File: src/rtl/axi_lite_master.sv
// Single-outstanding initiator for the 5-channel rdy/ack memory interface.
// Accepts one local command, drives aw/w or ar, and returns b/r (or a watchdog abort) on the rsp port.
module axi_lite_master #(
  parameter int AW      = 6,
  parameter int DW      = 32,
  parameter int TIMEOUT = 64,
  parameter int CW      = 16
) (
  input  logic          clk,
  input  logic          rst,
  input  logic          cmd_rdy,
  output logic          cmd_ack,
  input  logic          cmd_write,
  input  logic [AW-1:0] cmd_addr,
  input  logic [DW-1:0] cmd_wdata,
  output logic          aw_rdy,
  input  logic          aw_ack,
  output logic [AW-1:0] aw,
  output logic          w_rdy,
  input  logic          w_ack,
  output logic [DW-1:0] w,
  input  logic          b_rdy,
  output logic          b_ack,
  input  logic [1:0]    b,
  output logic          ar_rdy,
  input  logic          ar_ack,
  output logic [AW-1:0] ar,
  input  logic          r_rdy,
  output logic          r_ack,
  input  logic [DW-1:0] r,
  output logic          rsp_rdy,
  input  logic          rsp_ack,
  output logic          rsp_write,
  output logic [DW-1:0] rsp_rdata,
  output logic [1:0]    rsp_resp,
  output logic          rsp_timeout,
  output logic [CW-1:0] wr_cnt,
  output logic [CW-1:0] rd_cnt
);

  typedef enum logic [2:0] {IDLE, WR_REQ, WR_RESP, RD_REQ, RD_DATA, RSP} state_t;

  localparam int WDW = (TIMEOUT > 1) ? $clog2(TIMEOUT) : 1;
  localparam logic [WDW-1:0] WD_LAST = WDW'((TIMEOUT > 0) ? TIMEOUT - 1 : 0);

  state_t         state;
  logic [WDW-1:0] wd;
  logic           wait_st;
  logic           advance;
  logic           expire;
  logic           is_wr;

  // cmd_ack is forced low while reset is held so every rdy/ack reads 0 in reset.
  assign cmd_ack = rst && (state == IDLE);
  assign b_ack   = (state == WR_RESP);
  assign r_ack   = (state == RD_DATA);
  assign wait_st = (state == WR_REQ) || (state == WR_RESP) ||
                   (state == RD_REQ) || (state == RD_DATA);
  assign is_wr   = (state == WR_REQ) || (state == WR_RESP);
  assign expire  = (TIMEOUT != 0) && (wd == WD_LAST);

  // aw/w are finished once their rdy has dropped or they handshake this edge.
  always_comb begin
    advance = 1'b0;
    case (state)
      WR_REQ:  advance = (!aw_rdy || aw_ack) && (!w_rdy || w_ack);
      WR_RESP: advance = b_rdy;
      RD_REQ:  advance = ar_ack;
      RD_DATA: advance = r_rdy;
      default: advance = 1'b0;
    endcase
  end

  always_ff @(posedge clk or negedge rst) begin
    if (!rst) begin
      state       <= IDLE;
      wd          <= '0;
      aw_rdy      <= 1'b0;
      w_rdy       <= 1'b0;
      ar_rdy      <= 1'b0;
      aw          <= '0;
      w           <= '0;
      ar          <= '0;
      rsp_rdy     <= 1'b0;
      rsp_write   <= 1'b0;
      rsp_rdata   <= '0;
      rsp_resp    <= 2'b00;
      rsp_timeout <= 1'b0;
      wr_cnt      <= '0;
      rd_cnt      <= '0;
    end else if (wait_st && !advance && expire) begin
      // Watchdog abort: a handshake completing on this edge would have won instead.
      aw_rdy      <= 1'b0;
      w_rdy       <= 1'b0;
      ar_rdy      <= 1'b0;
      rsp_rdy     <= 1'b1;
      rsp_write   <= is_wr;
      rsp_rdata   <= '0;
      rsp_resp    <= 2'b11;
      rsp_timeout <= 1'b1;
      if (is_wr) wr_cnt <= wr_cnt + 1'b1;
      else       rd_cnt <= rd_cnt + 1'b1;
      state       <= RSP;
    end else begin
      if (wait_st) wd <= wd + 1'b1;
      case (state)
        IDLE: begin
          if (cmd_rdy) begin
            wd <= '0;
            if (cmd_write) begin
              aw     <= cmd_addr;
              w      <= cmd_wdata;
              aw_rdy <= 1'b1;
              w_rdy  <= 1'b1;
              state  <= WR_REQ;
            end else begin
              ar     <= cmd_addr;
              ar_rdy <= 1'b1;
              state  <= RD_REQ;
            end
          end
        end
        WR_REQ: begin
          if (aw_ack) aw_rdy <= 1'b0;
          if (w_ack)  w_rdy  <= 1'b0;
          if (advance) state <= WR_RESP;
        end
        WR_RESP: begin
          if (b_rdy) begin
            rsp_rdy   <= 1'b1;
            rsp_write <= 1'b1;
            rsp_rdata <= '0;
            rsp_resp  <= b;
            wr_cnt    <= wr_cnt + 1'b1;
            state     <= RSP;
          end
        end
        RD_REQ: begin
          if (ar_ack) begin
            ar_rdy <= 1'b0;
            state  <= RD_DATA;
          end
        end
        RD_DATA: begin
          if (r_rdy) begin
            rsp_rdy   <= 1'b1;
            rsp_write <= 1'b0;
            rsp_rdata <= r;
            rsp_resp  <= 2'b00;
            rd_cnt    <= rd_cnt + 1'b1;
            state     <= RSP;
          end
        end
        RSP: begin
          if (rsp_ack) begin
            rsp_rdy     <= 1'b0;
            rsp_timeout <= 1'b0;
            state       <= IDLE;
          end
        end
        default: state <= IDLE;
      endcase
    end
  end

endmodule

File: config.mk
export PLATFORM = ihp-sg13g2
export DESIGN_NAME = axi_lite_master
export DESIGN_NICKNAME = d
export VERILOG_FILES = /design/src/rtl/axi_lite_master.sv
export SDC_FILE = /design/constraint.sdc
export NUM_CORES = 1
export LEC_CHECK = 0
export ABC_AREA = 1
export BUFFER_PORTS_ARGS = -buffer_cell sg13g2_buf_4
export CAP_MARGIN = 10
export CORE_ASPECT_RATIO = 1.2
export CORE_MARGIN = 35
export CORE_UTILIZATION = 30
export DETAILED_ROUTE_END_ITERATION = 10
export GPL_TIMING_DRIVEN = 0
export PLACE_DENSITY_LB_ADDON = 0.1
export SLEW_MARGIN = 0
export SYNTH_ARGS = -nofsm -noshare
export SYNTH_HDL_FRONTEND = slang
export SYNTH_SLANG_ARGS = --single-unit
File: constraint.sdc
create_clock -name clk -period 2.7 [get_ports clk]
set_clock_uncertainty 0.05 [all_clocks]
set_input_delay 0.135 -clock clk [delete_from_list [all_inputs] [get_ports clk]]
set_output_delay 0.135 -clock clk [all_outputs]
set_load 0.005 [all_outputs]
==> results.py, run 1 <==
metrics = {
    "grt": {
        "grt_usage": 0.0614,
        "grt_max_degree": 17,
        "grt_pass1_vias": 5636,
        "antenna_found_initial": 0,
        "grt-ovfl-total": 0,
        "grt_pass1_wl_mm": 45.0,
    },
    "floorplanning": {
        "tap_cells": 0,
        "row_count": 53,
        "die_height_um": 276,
        "fp.dieW_um": 242,
        "die-area_um2": 66800,
        "io_pins": 201,
        "initial_core_util": 0.310,
        "core_um2": 34300,
    },
    "pwr": {
        "total_leakage_power_nw": 1260,
        "cellPowerDensity_nw_per_um2": 517,
        "vdd_ir_drop_max_mv": 5.32,
    },
    "critical_path": {
        "crit_required_ns": 2.90,
        "reg2reg_from": "state[1]",
        "critical_path_arrival_ns": 2.61,
        "end_kind": "flop",
        "critPathLaunch": "state[1]",
        "startpoint_type": "flop",
        "rrSetupSlack_ns": 0.29,
        "critPathKind": "reg2reg",
        "cp_max_fo": 8,
    },
    "run": {
        "max_cap_viol_count": 0,
    },
    "final_layout": {
        "finalNetCount": 1051,
        "drive_above_1_share": 0.303,
        "n_fill_cell": 1968,
        "area_growth_pct": 56.8,
        "num_antenna_cells": 0,
    },
    "yosys": {
        "postSynthCellCount": 592,
        "synth.distinct_cells": 29,
        "yosys-top-cells-area": "dfrbpq_1 (58%), nand2_1 (9.2%), mux2_1 (5.6%), nand3_1 (4.1%), xnor2_1 (3.6%)",
        "synth_area_um2": 10600,
        "yosysWarnings": 1,
        "avgSynthCellArea_um2": 18.0,
        "synth_top_flop_cell": "dfrbpq_1",
        "synth_top_cell_by_area": "dfrbpq_1",
        "synth_common_cells": "nand2_1 (135), dfrbpq_1 (125), inv_1 (50), nand3_1 (48), o21ai_1 (36)",
        "seq_area_frac_synth": 0.576,
        "yosysMostFrequentCell": "nand2_1",
        "ys_seq_elements": 125,
        "syn_nets": 674,
        "synth_top_area_share": 0.576,
    },
    "cts": {
        "cts_tree": "done",
        "clk_pin_slew_worst_paths_ns": 0.03,
        "clock-sinks": 125,
        "clk_latency_ns": 0.38,
        "clock-root-buffer": "buf_8",
        "numCtsBuffers": 49,
        "htree_levels": 5,
        "cts_buffer_depth": 3,
    },
    "worst_hold_path": {
        "hold_path.class": "in2reg",
        "hp-start": "ar_ack",
    },
    "timing": {
        "finalSetupViolCount": 0,
        "tightest_slew_ns": 0.325,
        "maxSlewViolCount": 0,
        "fin_tns_setup_ns": 0,
        "min_period_ns": 2.41,
        "drv_fanout": 1,
        "rsz0062_at_grt": "no",
        "fin_crit_sh": 0.892,
        "final_hold_viol_count": 0,
        "fmax_ghz": 0.415,
        "max_slew_margin": 0.871,
        "fin_hold_ws_ns": 0.0377,
    },
    "drt": {
        "maxUsedRoutingLayer": "Metal5",
        "first_pass_iters": 4,
        "initialDrtViolationCount": 296,
        "dr_wl_metal4_um": 394,
        "remaining_drc_errors": 0,
        "wl_per_cell_um": 31.8,
        "dr_wl_metal3_mm": 12.8,
        "ant_nets": 0,
        "avgViaCountPerCell": 5.38,
        "vias": 5220,
        "metal2_length_mm": 17.6,
        "totalWireLength_mm": 30.9,
    },
    "status": {
        "status": "finished with violations",
        "failed_checks": "max-fanout violations",
    },
    "placed_design": {
        "port_buffers": 200,
        "place_hpwl_mm": 24.8,
        "gp_congestion": 0.536,
    },
}
worst max-delay path, cell delays in order (launching register included):
cell	delay, ns
dfrbpq_1	0.17
buf_4	0.09
inv_4	0.03
nand3_1	0.08
buf_4	0.11
nand3_1	0.09
nand4_1	0.13
buf_2	0.11
nor3_2	0.15
nand3_1	0.16
buf_4	0.12
buf_1	0.14
nand2_1	0.06
nand3_1	0.09
buf_4	0.10
buf_2	0.15
inv_8	0.06
buf_8	0.08
buf_1	0.21
nand2b_2	0.09
nand2_1	0.04
cells in the final DEF, fill, tap and decap left out, drive strengths merged:
master and instances:
buf 328, xnor2 26, xor2 2, mux2 33, a221oi 2, dlygate4sd3 76, nand2 135, a22oi 1
nor4 1, a21oi 15, nor2 21, nor2b 5, nor3 13, nand3 48, nand2b 38, and3 1
dfrbpq 125, nand3b 2, nand4 6, and2 1, inv 55, o21ai 36
timing repair:
action                                 4_1_cts  5_1_grt
hold buffers                                76        0
setup buffers                                0        3
setup endpoints to repair                    0       28
resized for setup                            0        2
endpoints found under the hold margin       83        0
logic make-up (layout without fill, tap and decap cells):
logic type	count (synthesis)	after routing	synth area share
DFF	125	125	0.576
buffers and inverters	81	459	0.0621
muxes	33	33	0.0563
AOI/OAI and AO/OA	54	54	0.0473
and+or+nand+nor	271	271	0.220
xor gates and xnor gates	28	28	0.0382
registers in the layout, summed over array words and instances (netlist names):
signal and count:
rsp_write 1, rsp_timeout 1, wr_cnt 16, aw 6, rsp_resp 2, w_rdy 1
state 3, rsp_rdy 1, ar 6, w 32, rd_cnt 16, wd 6
ar_rdy 1, rsp_rdata 32, aw_rdy 1
layout make-up:
| cell class | instances | area [um^2] | area share |
|---|---|---|---|
| clock inverters | 3 | 16.3 | 0.000980 |
| inverters | 52 | 301 | 0.0181 |
| clock buffers | 49 | 1500 | 0.0903 |
| repair buffers | 326 | 4510 | 0.271 |
| plain buffers | 29 | 359 | 0.0216 |
| flip-flops and latches | 125 | 6120 | 0.368 |
| multi-input cells | 386 | 3840 | 0.231 |
metrics by stage:
stage | utilization | cells | instance area [um^2] | power, mW | setup slack (ns)
finish | 0.485 | 970 | 16700 | 8.62 | 0.291
global route | 0.485 | 970 | 16700 | 9.07 | 0.00403
CTS | 0.484 | 967 | 16600 | 8.73 | 0.0580
detailed placement | 0.404 | 839 | 13900 | 6.16 | 0.0568
global placement | 0.394 | 792 | 13500 | 6.03 | 0.753
floorplan | - | 592 | 10600 | 4.80 | 1.03
report_power, final:
part,switching [mW],internal [mW]
Clock,0.703,1.76
Sequential,0.289,3.49
Combinational,1.03,1.35
routing by layer:
metal,up-vias,global-route usage
Metal2,2378,0.159
Metal5,-,0
Metal4,4,0.00115
Metal3,63,0.0916
Metal1,2775,-
path summary, 6_finish.rpt:
| path | endpoint | cells past startpoint |
|---|---|---|
| worst max register to register | rsp_rdata[3] | 20 |
| worst max-delay path | rsp_rdata[3] | 20 |
| min in group asynchronous | w_rdy | 2 |
| max in group asynchronous | rsp_timeout | 4 |
| worst min register to register | aw[3] | 2 |
| worst min-delay path | ar_rdy | 4 |
No activity file was read; power rests on OpenSTA's default activity.
==> run 2: changes to the inputs <==
--- a/config.mk
+++ b/config.mk
@@ -10,7 +10,7 @@
 export CAP_MARGIN = 10
 export CORE_ASPECT_RATIO = 1.2
 export CORE_MARGIN = 35
-export CORE_UTILIZATION = 30
+export CORE_UTILIZATION = 56
 export DETAILED_ROUTE_END_ITERATION = 10
 export GPL_TIMING_DRIVEN = 0
 export PLACE_DENSITY_LB_ADDON = 0.1
==> run 2 against run 1 <==
  * The run still ends with max-fanout violations unresolved
  * Combinational power up 7%
  * Sequential power up 2%
  * Highest routed layer unchanged
  * Register-to-register slack worse by 0.13 ns
  * First-iteration DRC count up 67%
  * Cell area about the same
  * Hold slack worse by 0.012 ns
==> results.py, run 2 (same netlist as run 1, synthesis figures left out) <==
metrics = {
    "cts": {
        "cts_buffer_depth": 3,
        "htree_levels": 5,
        "clk_pin_slew_worst_paths_ns": 0.03,
        "cts_tree": "done",
        "clk_latency_ns": 0.36,
        "clock-sinks": 125,
        "clock-root-buffer": "buf_8",
        "numCtsBuffers": 49,
    },
    "floorplanning": {
        "initial_core_util": 0.575,
        "row_count": 39,
        "die-area_um2": 43200,
        "tap_cells": 0,
        "die_height_um": 221,
        "io_pins": 201,
        "fp.dieW_um": 196,
        "core_um2": 18500,
    },
    "final_layout": {
        "drive_above_1_share": 0.308,
        "multiInputGateArea_um2": 3850,
        "n_fill_cell": 427,
        "area_growth_pct": 56.7,
        "reg_top3": "rsp_rdata (32), w (32)",
        "num_antenna_cells": 0,
        "layout_commonest_cell": "buf_4",
        "final_cell_mix": "buf_4 (210), nand2_1 (135), dfrbpq_1 (125)",
        "seq_area_um2": 6120,
        "finalNetCount": 1050,
    },
    "worst_hold_path": {
        "min_path_cells": 4,
        "hp-start": "cmd_rdy",
        "hold_path.class": "in2reg",
        "hold_end": "wd[4]",
    },
    "critical_path": {
        "rrSetupSlack_ns": 0.16,
        "critPathKind": "reg2reg",
        "crit_required_ns": 2.88,
        "r2r_end": "rsp_rdata[24]",
        "critical_path_arrival_ns": 2.72,
        "cp_max_fo": 8,
        "reg2reg_from": "state[0]",
        "startpoint_type": "flop",
        "r2r_cells": 17,
        "end_kind": "flop",
    },
    "placed_design": {
        "pre_cts_slack_ns": 0.221,
        "port_buffers": 200,
        "place_hpwl_mm": 22.4,
        "gp_congestion": 0.570,
    },
    "timing": {
        "finalSetupViolCount": 0,
        "tightest_slew_ns": 0.307,
        "final_hold_viol_count": 0,
        "max_slew_margin": 0.878,
        "fin_crit_sh": 0.942,
        "fmax_ghz": 0.393,
        "fin_tns_setup_ns": 0,
        "setup_ws_ns": 0.156,
        "drv_fanout": 1,
        "maxSlewViolCount": 0,
        "min_period_ns": 2.54,
    },
    "grt": {
        "grt_max_degree": 17,
        "grt_pass1_wl_mm": 51.2,
        "grt_pass1_vias": 6003,
        "grt-ovfl-total": 0,
        "antenna_found_initial": 0,
        "grt_usage": 0.108,
    },
    "drt": {
        "first_pass_iters": 4,
        "initialDrtViolationCount": 495,
        "avgViaCountPerCell": 6.36,
        "remaining_drc_errors": 0,
        "wl_per_cell_um": 37.3,
        "totalWireLength_mm": 36.2,
        "ant_nets": 0,
        "vias": 6162,
    },
    "status": {
        "failed_checks": "max-fanout violations",
        "status": "finished with violations",
    },
    "pwr": {
        "cellPowerDensity_nw_per_um2": 535,
        "total_leakage_power_nw": 329,
        "vdd_ir_drop_max_mv": 8.57,
    },
    "run": {
        "max_cap_viol_count": 0,
    },
}
==> run 2: cell count changes in the layout (fill, tap and decap cells not counted), sizes merged <==
cell         delta
buf             +1
dlygate4sd3     -2
==> run 2: worst max path at each step <==
stage | startpoint | end
after global routing | state[0] | rsp_rdata[24]
after floorplan | state[1] | rsp_rdata[23]
after CTS | state[0] | rsp_rdata[11]
final | state[0] | rsp_rdata[24]
after global placement | state[1] | rd_cnt[15]
after detailed placement | state[0] | rsp_rdata[4]
==> run 2: worst max-delay path, cell delays in order (launching register included) <==
cell and delay, ns:
dfrbpq_1 0.24, inv_1 0.11, nand3_1 0.14, buf_4 0.13, nand3_1 0.08, nand4_1 0.20
nor3_2 0.18, nand3_1 0.17, buf_4 0.12, buf_1 0.15, nand2_1 0.07, nand3_1 0.10
buf_4 0.10, buf_2 0.14, buf_4 0.11, buf_1 0.14, nand2_1 0.08, nand2_1 0.09
==> run 2: metrics by stage <==
stage | cells | utilization | cell area (um^2) | hold WS [ns] | total power [mW]
3_3_place_gp | 792 | 0.733 | 13500 | 0.233 | 5.96
6_report | 969 | 0.902 | 16700 | 0.0259 | 8.91
3_5_place_dp | 839 | 0.751 | 13900 | 0.236 | 6.10
2_1_floorplan | 592 | - | 10600 | 0.182 | 4.80
5_1_grt | 969 | 0.902 | 16700 | 0.0349 | 9.22
4_1_cts | 965 | 0.899 | 16600 | 0.00662 | 8.68
==> run 2: metal layers <==
metal   GRT usage  up-vias  part of all wire  routed length (um)
Metal1          -     2778                 -                   -
Metal2      0.302     2987              0.55               20000
Metal3      0.138      393              0.36               13000
Metal4     0.0142        4             0.087                3160
Metal5          0        -           0.00047                  17
==> run 2: repair_timing <==
item / CTS / global route
setup endpoints to repair: 0 / 31
setup buffers: 0 / 4
gates resized for setup: 0 / 8
hold buffers: 74 / 0
hold endpoints to repair: 80 / 0
==> run 2: power breakdown <==
group / switching (mW) / internal (mW)
combinational: 1.18 / 1.36
sequential: 0.352 / 3.49
clock: 0.766 / 1.76
==> run 2: final cells by class <==
type,instances,share of cell area
Buffer,29,0.0216
Clock buffer,49,0.0903
Clock inverter,3,0.000981
Inverter,52,0.0181
Multi-Input combinational cell,386,0.231
Sequential cell,125,0.368
Timing Repair Buffer,325,0.270
==> run 3: changes to the inputs <==
--- a/config.mk
+++ b/config.mk
@@ -13,7 +13,8 @@
 export CORE_UTILIZATION = 56
 export DETAILED_ROUTE_END_ITERATION = 10
 export GPL_TIMING_DRIVEN = 0
-export PLACE_DENSITY_LB_ADDON = 0.1
+export PLACE_DENSITY = 0.88
+export REMOVE_ABC_BUFFERS = 1
 export SLEW_MARGIN = 0
 export SYNTH_ARGS = -nofsm -noshare
 export SYNTH_HDL_FRONTEND = slang
==> run 3 against run 2 <==
  * Critical path depth shrank 1
  * Cell count shrank 0.62%
  * Wire length shrank 3.7%
  * Register-to-register slack gained 0.09 ns
  * Sequential share of layout area grew 0.36 points
  * Via count shrank 3.6%
  * First-iteration DRC count shrank 12%
  * Critical endpoint is now rd_cnt[3]
  * Hold slack is essentially flat
  * Power shrank 1.8%
  * Utilization shrank 0.87 points
  * Worst setup slack gained 0.091 ns
  * Clock power is essentially flat
  * The run still ends with max-fanout violations unresolved
==> results.py, run 3 (same netlist as run 1, synthesis figures left out) <==
metrics = {
    "worst_hold_path": {
        "hp-start": "rsp_ack",
        "min_path_cells": 4,
        "hold_path.class": "in2reg",
    },
    "final_layout": {
        "layout_commonest_cell": "buf_4",
        "n_fill_cell": 468,
        "final_cell_mix": "buf_4 (201), nand2_1 (134), dfrbpq_1 (125)",
        "reg_top3": "rsp_rdata (32), w (32)",
        "area_growth_pct": 55.2,
        "drive_above_1_share": 0.295,
        "final_area_um2": 16500,
        "finalNetCount": 1044,
        "num_antenna_cells": 0,
    },
    "grt": {
        "grtUsagemetal4": 0.00687,
        "grtUsagemetal2": 0.295,
        "grt_usage": 0.106,
        "grt.metal3_usage": 0.140,
        "grt-ovfl-total": 0,
        "grt_busiest_layer": "Metal2",
        "antenna_found_initial": 0,
        "grt_pass1_vias": 6019,
        "grt_max_degree": 17,
        "grt_pass1_wl_mm": 50.3,
    },
    "status": {
        "failed_checks": "max-fanout violations",
        "status": "finished with violations",
    },
    "floorplanning": {
        "die_height_um": 221,
        "core_um2": 18500,
        "initial_core_util": 0.575,
        "fp.dieW_um": 196,
        "tap_cells": 0,
        "io_pins": 201,
        "row_count": 39,
        "die-area_um2": 43200,
    },
    "timing": {
        "rsz0062_at_grt": "no",
        "finalSetupViolCount": 0,
        "maxSlewViolCount": 0,
        "drv_fanout": 1,
        "fmax_ghz": 0.408,
        "min_period_ns": 2.45,
        "fin_crit_sh": 0.909,
        "final_hold_viol_count": 0,
        "max_slew_margin": 0.891,
        "tightest_slew_ns": 0.273,
    },
    "critical_path": {
        "r2r_cells": 16,
        "cpLargestDelayFamily": "simple AND/OR/NAND/NOR gates",
        "startpoint_type": "flop",
        "slowest_delay_ns": 0.22,
        "slowest_stage": "buf_1",
        "cp_num_buf_inv": 5,
        "path_cells": "nor2_1 -> nand2_2 -> nand3_1 -> nand4_1 -> nor3_2 -> nand3_1 -> buf_1 -> buf_1 -> nand2_1 -> nand2_1 -> nor2b_2 -> buf_1 -> buf_1 -> buf_1 -> nand2_1 -> o21ai_1",
        "crit_required_ns": 2.86,
        "critPathLaunch": "state[0]",
        "critPathMostFrequentCell": "buf_1",
        "end_kind": "flop",
        "rrSetupSlack_ns": 0.25,
        "reg2reg_from": "state[0]",
        "cp.depth": 16,
        "cp_max_fo": 8,
        "critPathKind": "reg2reg",
        "critical_path_arrival_ns": 2.62,
    },
    "cts": {
        "clk_latency_ns": 0.36,
        "numCtsBuffers": 49,
        "cts_tree": "done",
        "cts_buffer_depth": 3,
        "clk_pin_slew_worst_paths_ns": 0.02,
        "htree_levels": 5,
        "clock-root-buffer": "buf_8",
        "clock-sinks": 125,
    },
    "drt": {
        "remaining_drc_errors": 0,
        "first_pass_iters": 4,
        "initialDrtViolationCount": 436,
        "ant_nets": 0,
        "avgViaCountPerCell": 6.17,
        "wl_per_cell_um": 36.2,
        "totalWireLength_mm": 34.8,
        "vias": 5941,
    },
    "pwr": {
        "totalPowerFinal_mw": 8.75,
        "vdd_ir_drop_max_mv": 8.36,
        "cellPowerDensity_nw_per_um2": 531,
        "total_leakage_power_nw": 327,
    },
    "placed_design": {
        "place_hpwl_mm": 22.6,
        "gp_congestion": 0.591,
        "port_buffers": 200,
        "postPlaceCellArea_um2": 13700,
    },
    "run": {
        "max_cap_viol_count": 0,
    },
}
[run 3: layer usage]
layer | part of all wire | wire length (um)
Metal5 | 0.00066 | 23
Metal4 | 0.058 | 2010
Metal3 | 0.37 | 13000
Metal2 | 0.57 | 19800
[run 3: path summary, 6_finish.rpt]
| check | endpoint |
|---|---|
| max in group asynchronous | w[13] |
| hold reg to reg | ar[0] |
| setup / recovery | rd_cnt[3] |
| hold / removal | rsp_timeout |
| setup reg to reg | rd_cnt[3] |
| min in group asynchronous | wd[4] |
[run 3: timing repair]
item | in CTS | in global routing
endpoints found under the setup margin | 28 | 33
gates resized for setup | 0 | 7
setup buffers | 1 | 3
pin swaps | 1 | 2
hold buffers | 77 | 0
hold endpoints to repair | 82 | 0
[run 3: stage by stage]
stage	instances	utilization	setup slack [ns]	setup TNS [ns]	hold slack [ns]
global placement	763	0.713	-2.03	-88.73	0.231
floorplan	563	-	-0.754	-26.15	0.182
detailed placement	831	0.740	-0.0826	-1.28	0.234
finish	963	0.893	0.246	0	0.0262
CTS	961	0.891	0.0659	0	0.0223
global route	963	0.893	0.0261	0	0.0346
[run 3: worst register-to-register path, stage delays in order (launching register included)]
cell and delay [ns]:
dfrbpq_1 0.21, nor2_1 0.10, nand2_2 0.10, nand3_1 0.11, nand4_1 0.21, nor3_2 0.19
nand3_1 0.11, buf_1 0.13, buf_1 0.13, nand2_1 0.05, nand2_1 0.06, nor2b_2 0.07
buf_1 0.13, buf_1 0.22, buf_1 0.22, nand2_1 0.13, o21ai_1 0.09
[run 3: where the power goes]
group | internal (mW) | switching [mW]
Combinational | 1.26 | 1.13
Sequential | 3.49 | 0.355
Clock | 1.76 | 0.758
Total | 6.51 | 2.24
[run 3: cell type report]
class / count / area (um^2) / area share
Sequential cell: 125 / 6120 / 0.371
Multi-Input combinational cell: 386 / 3850 / 0.234
Inverter: 52 / 301 / 0.0183
Timing Repair Buffer: 348 / 4690 / 0.285
Clock inverter: 3 / 16.3 / 0.000990
Clock buffer: 49 / 1500 / 0.0912
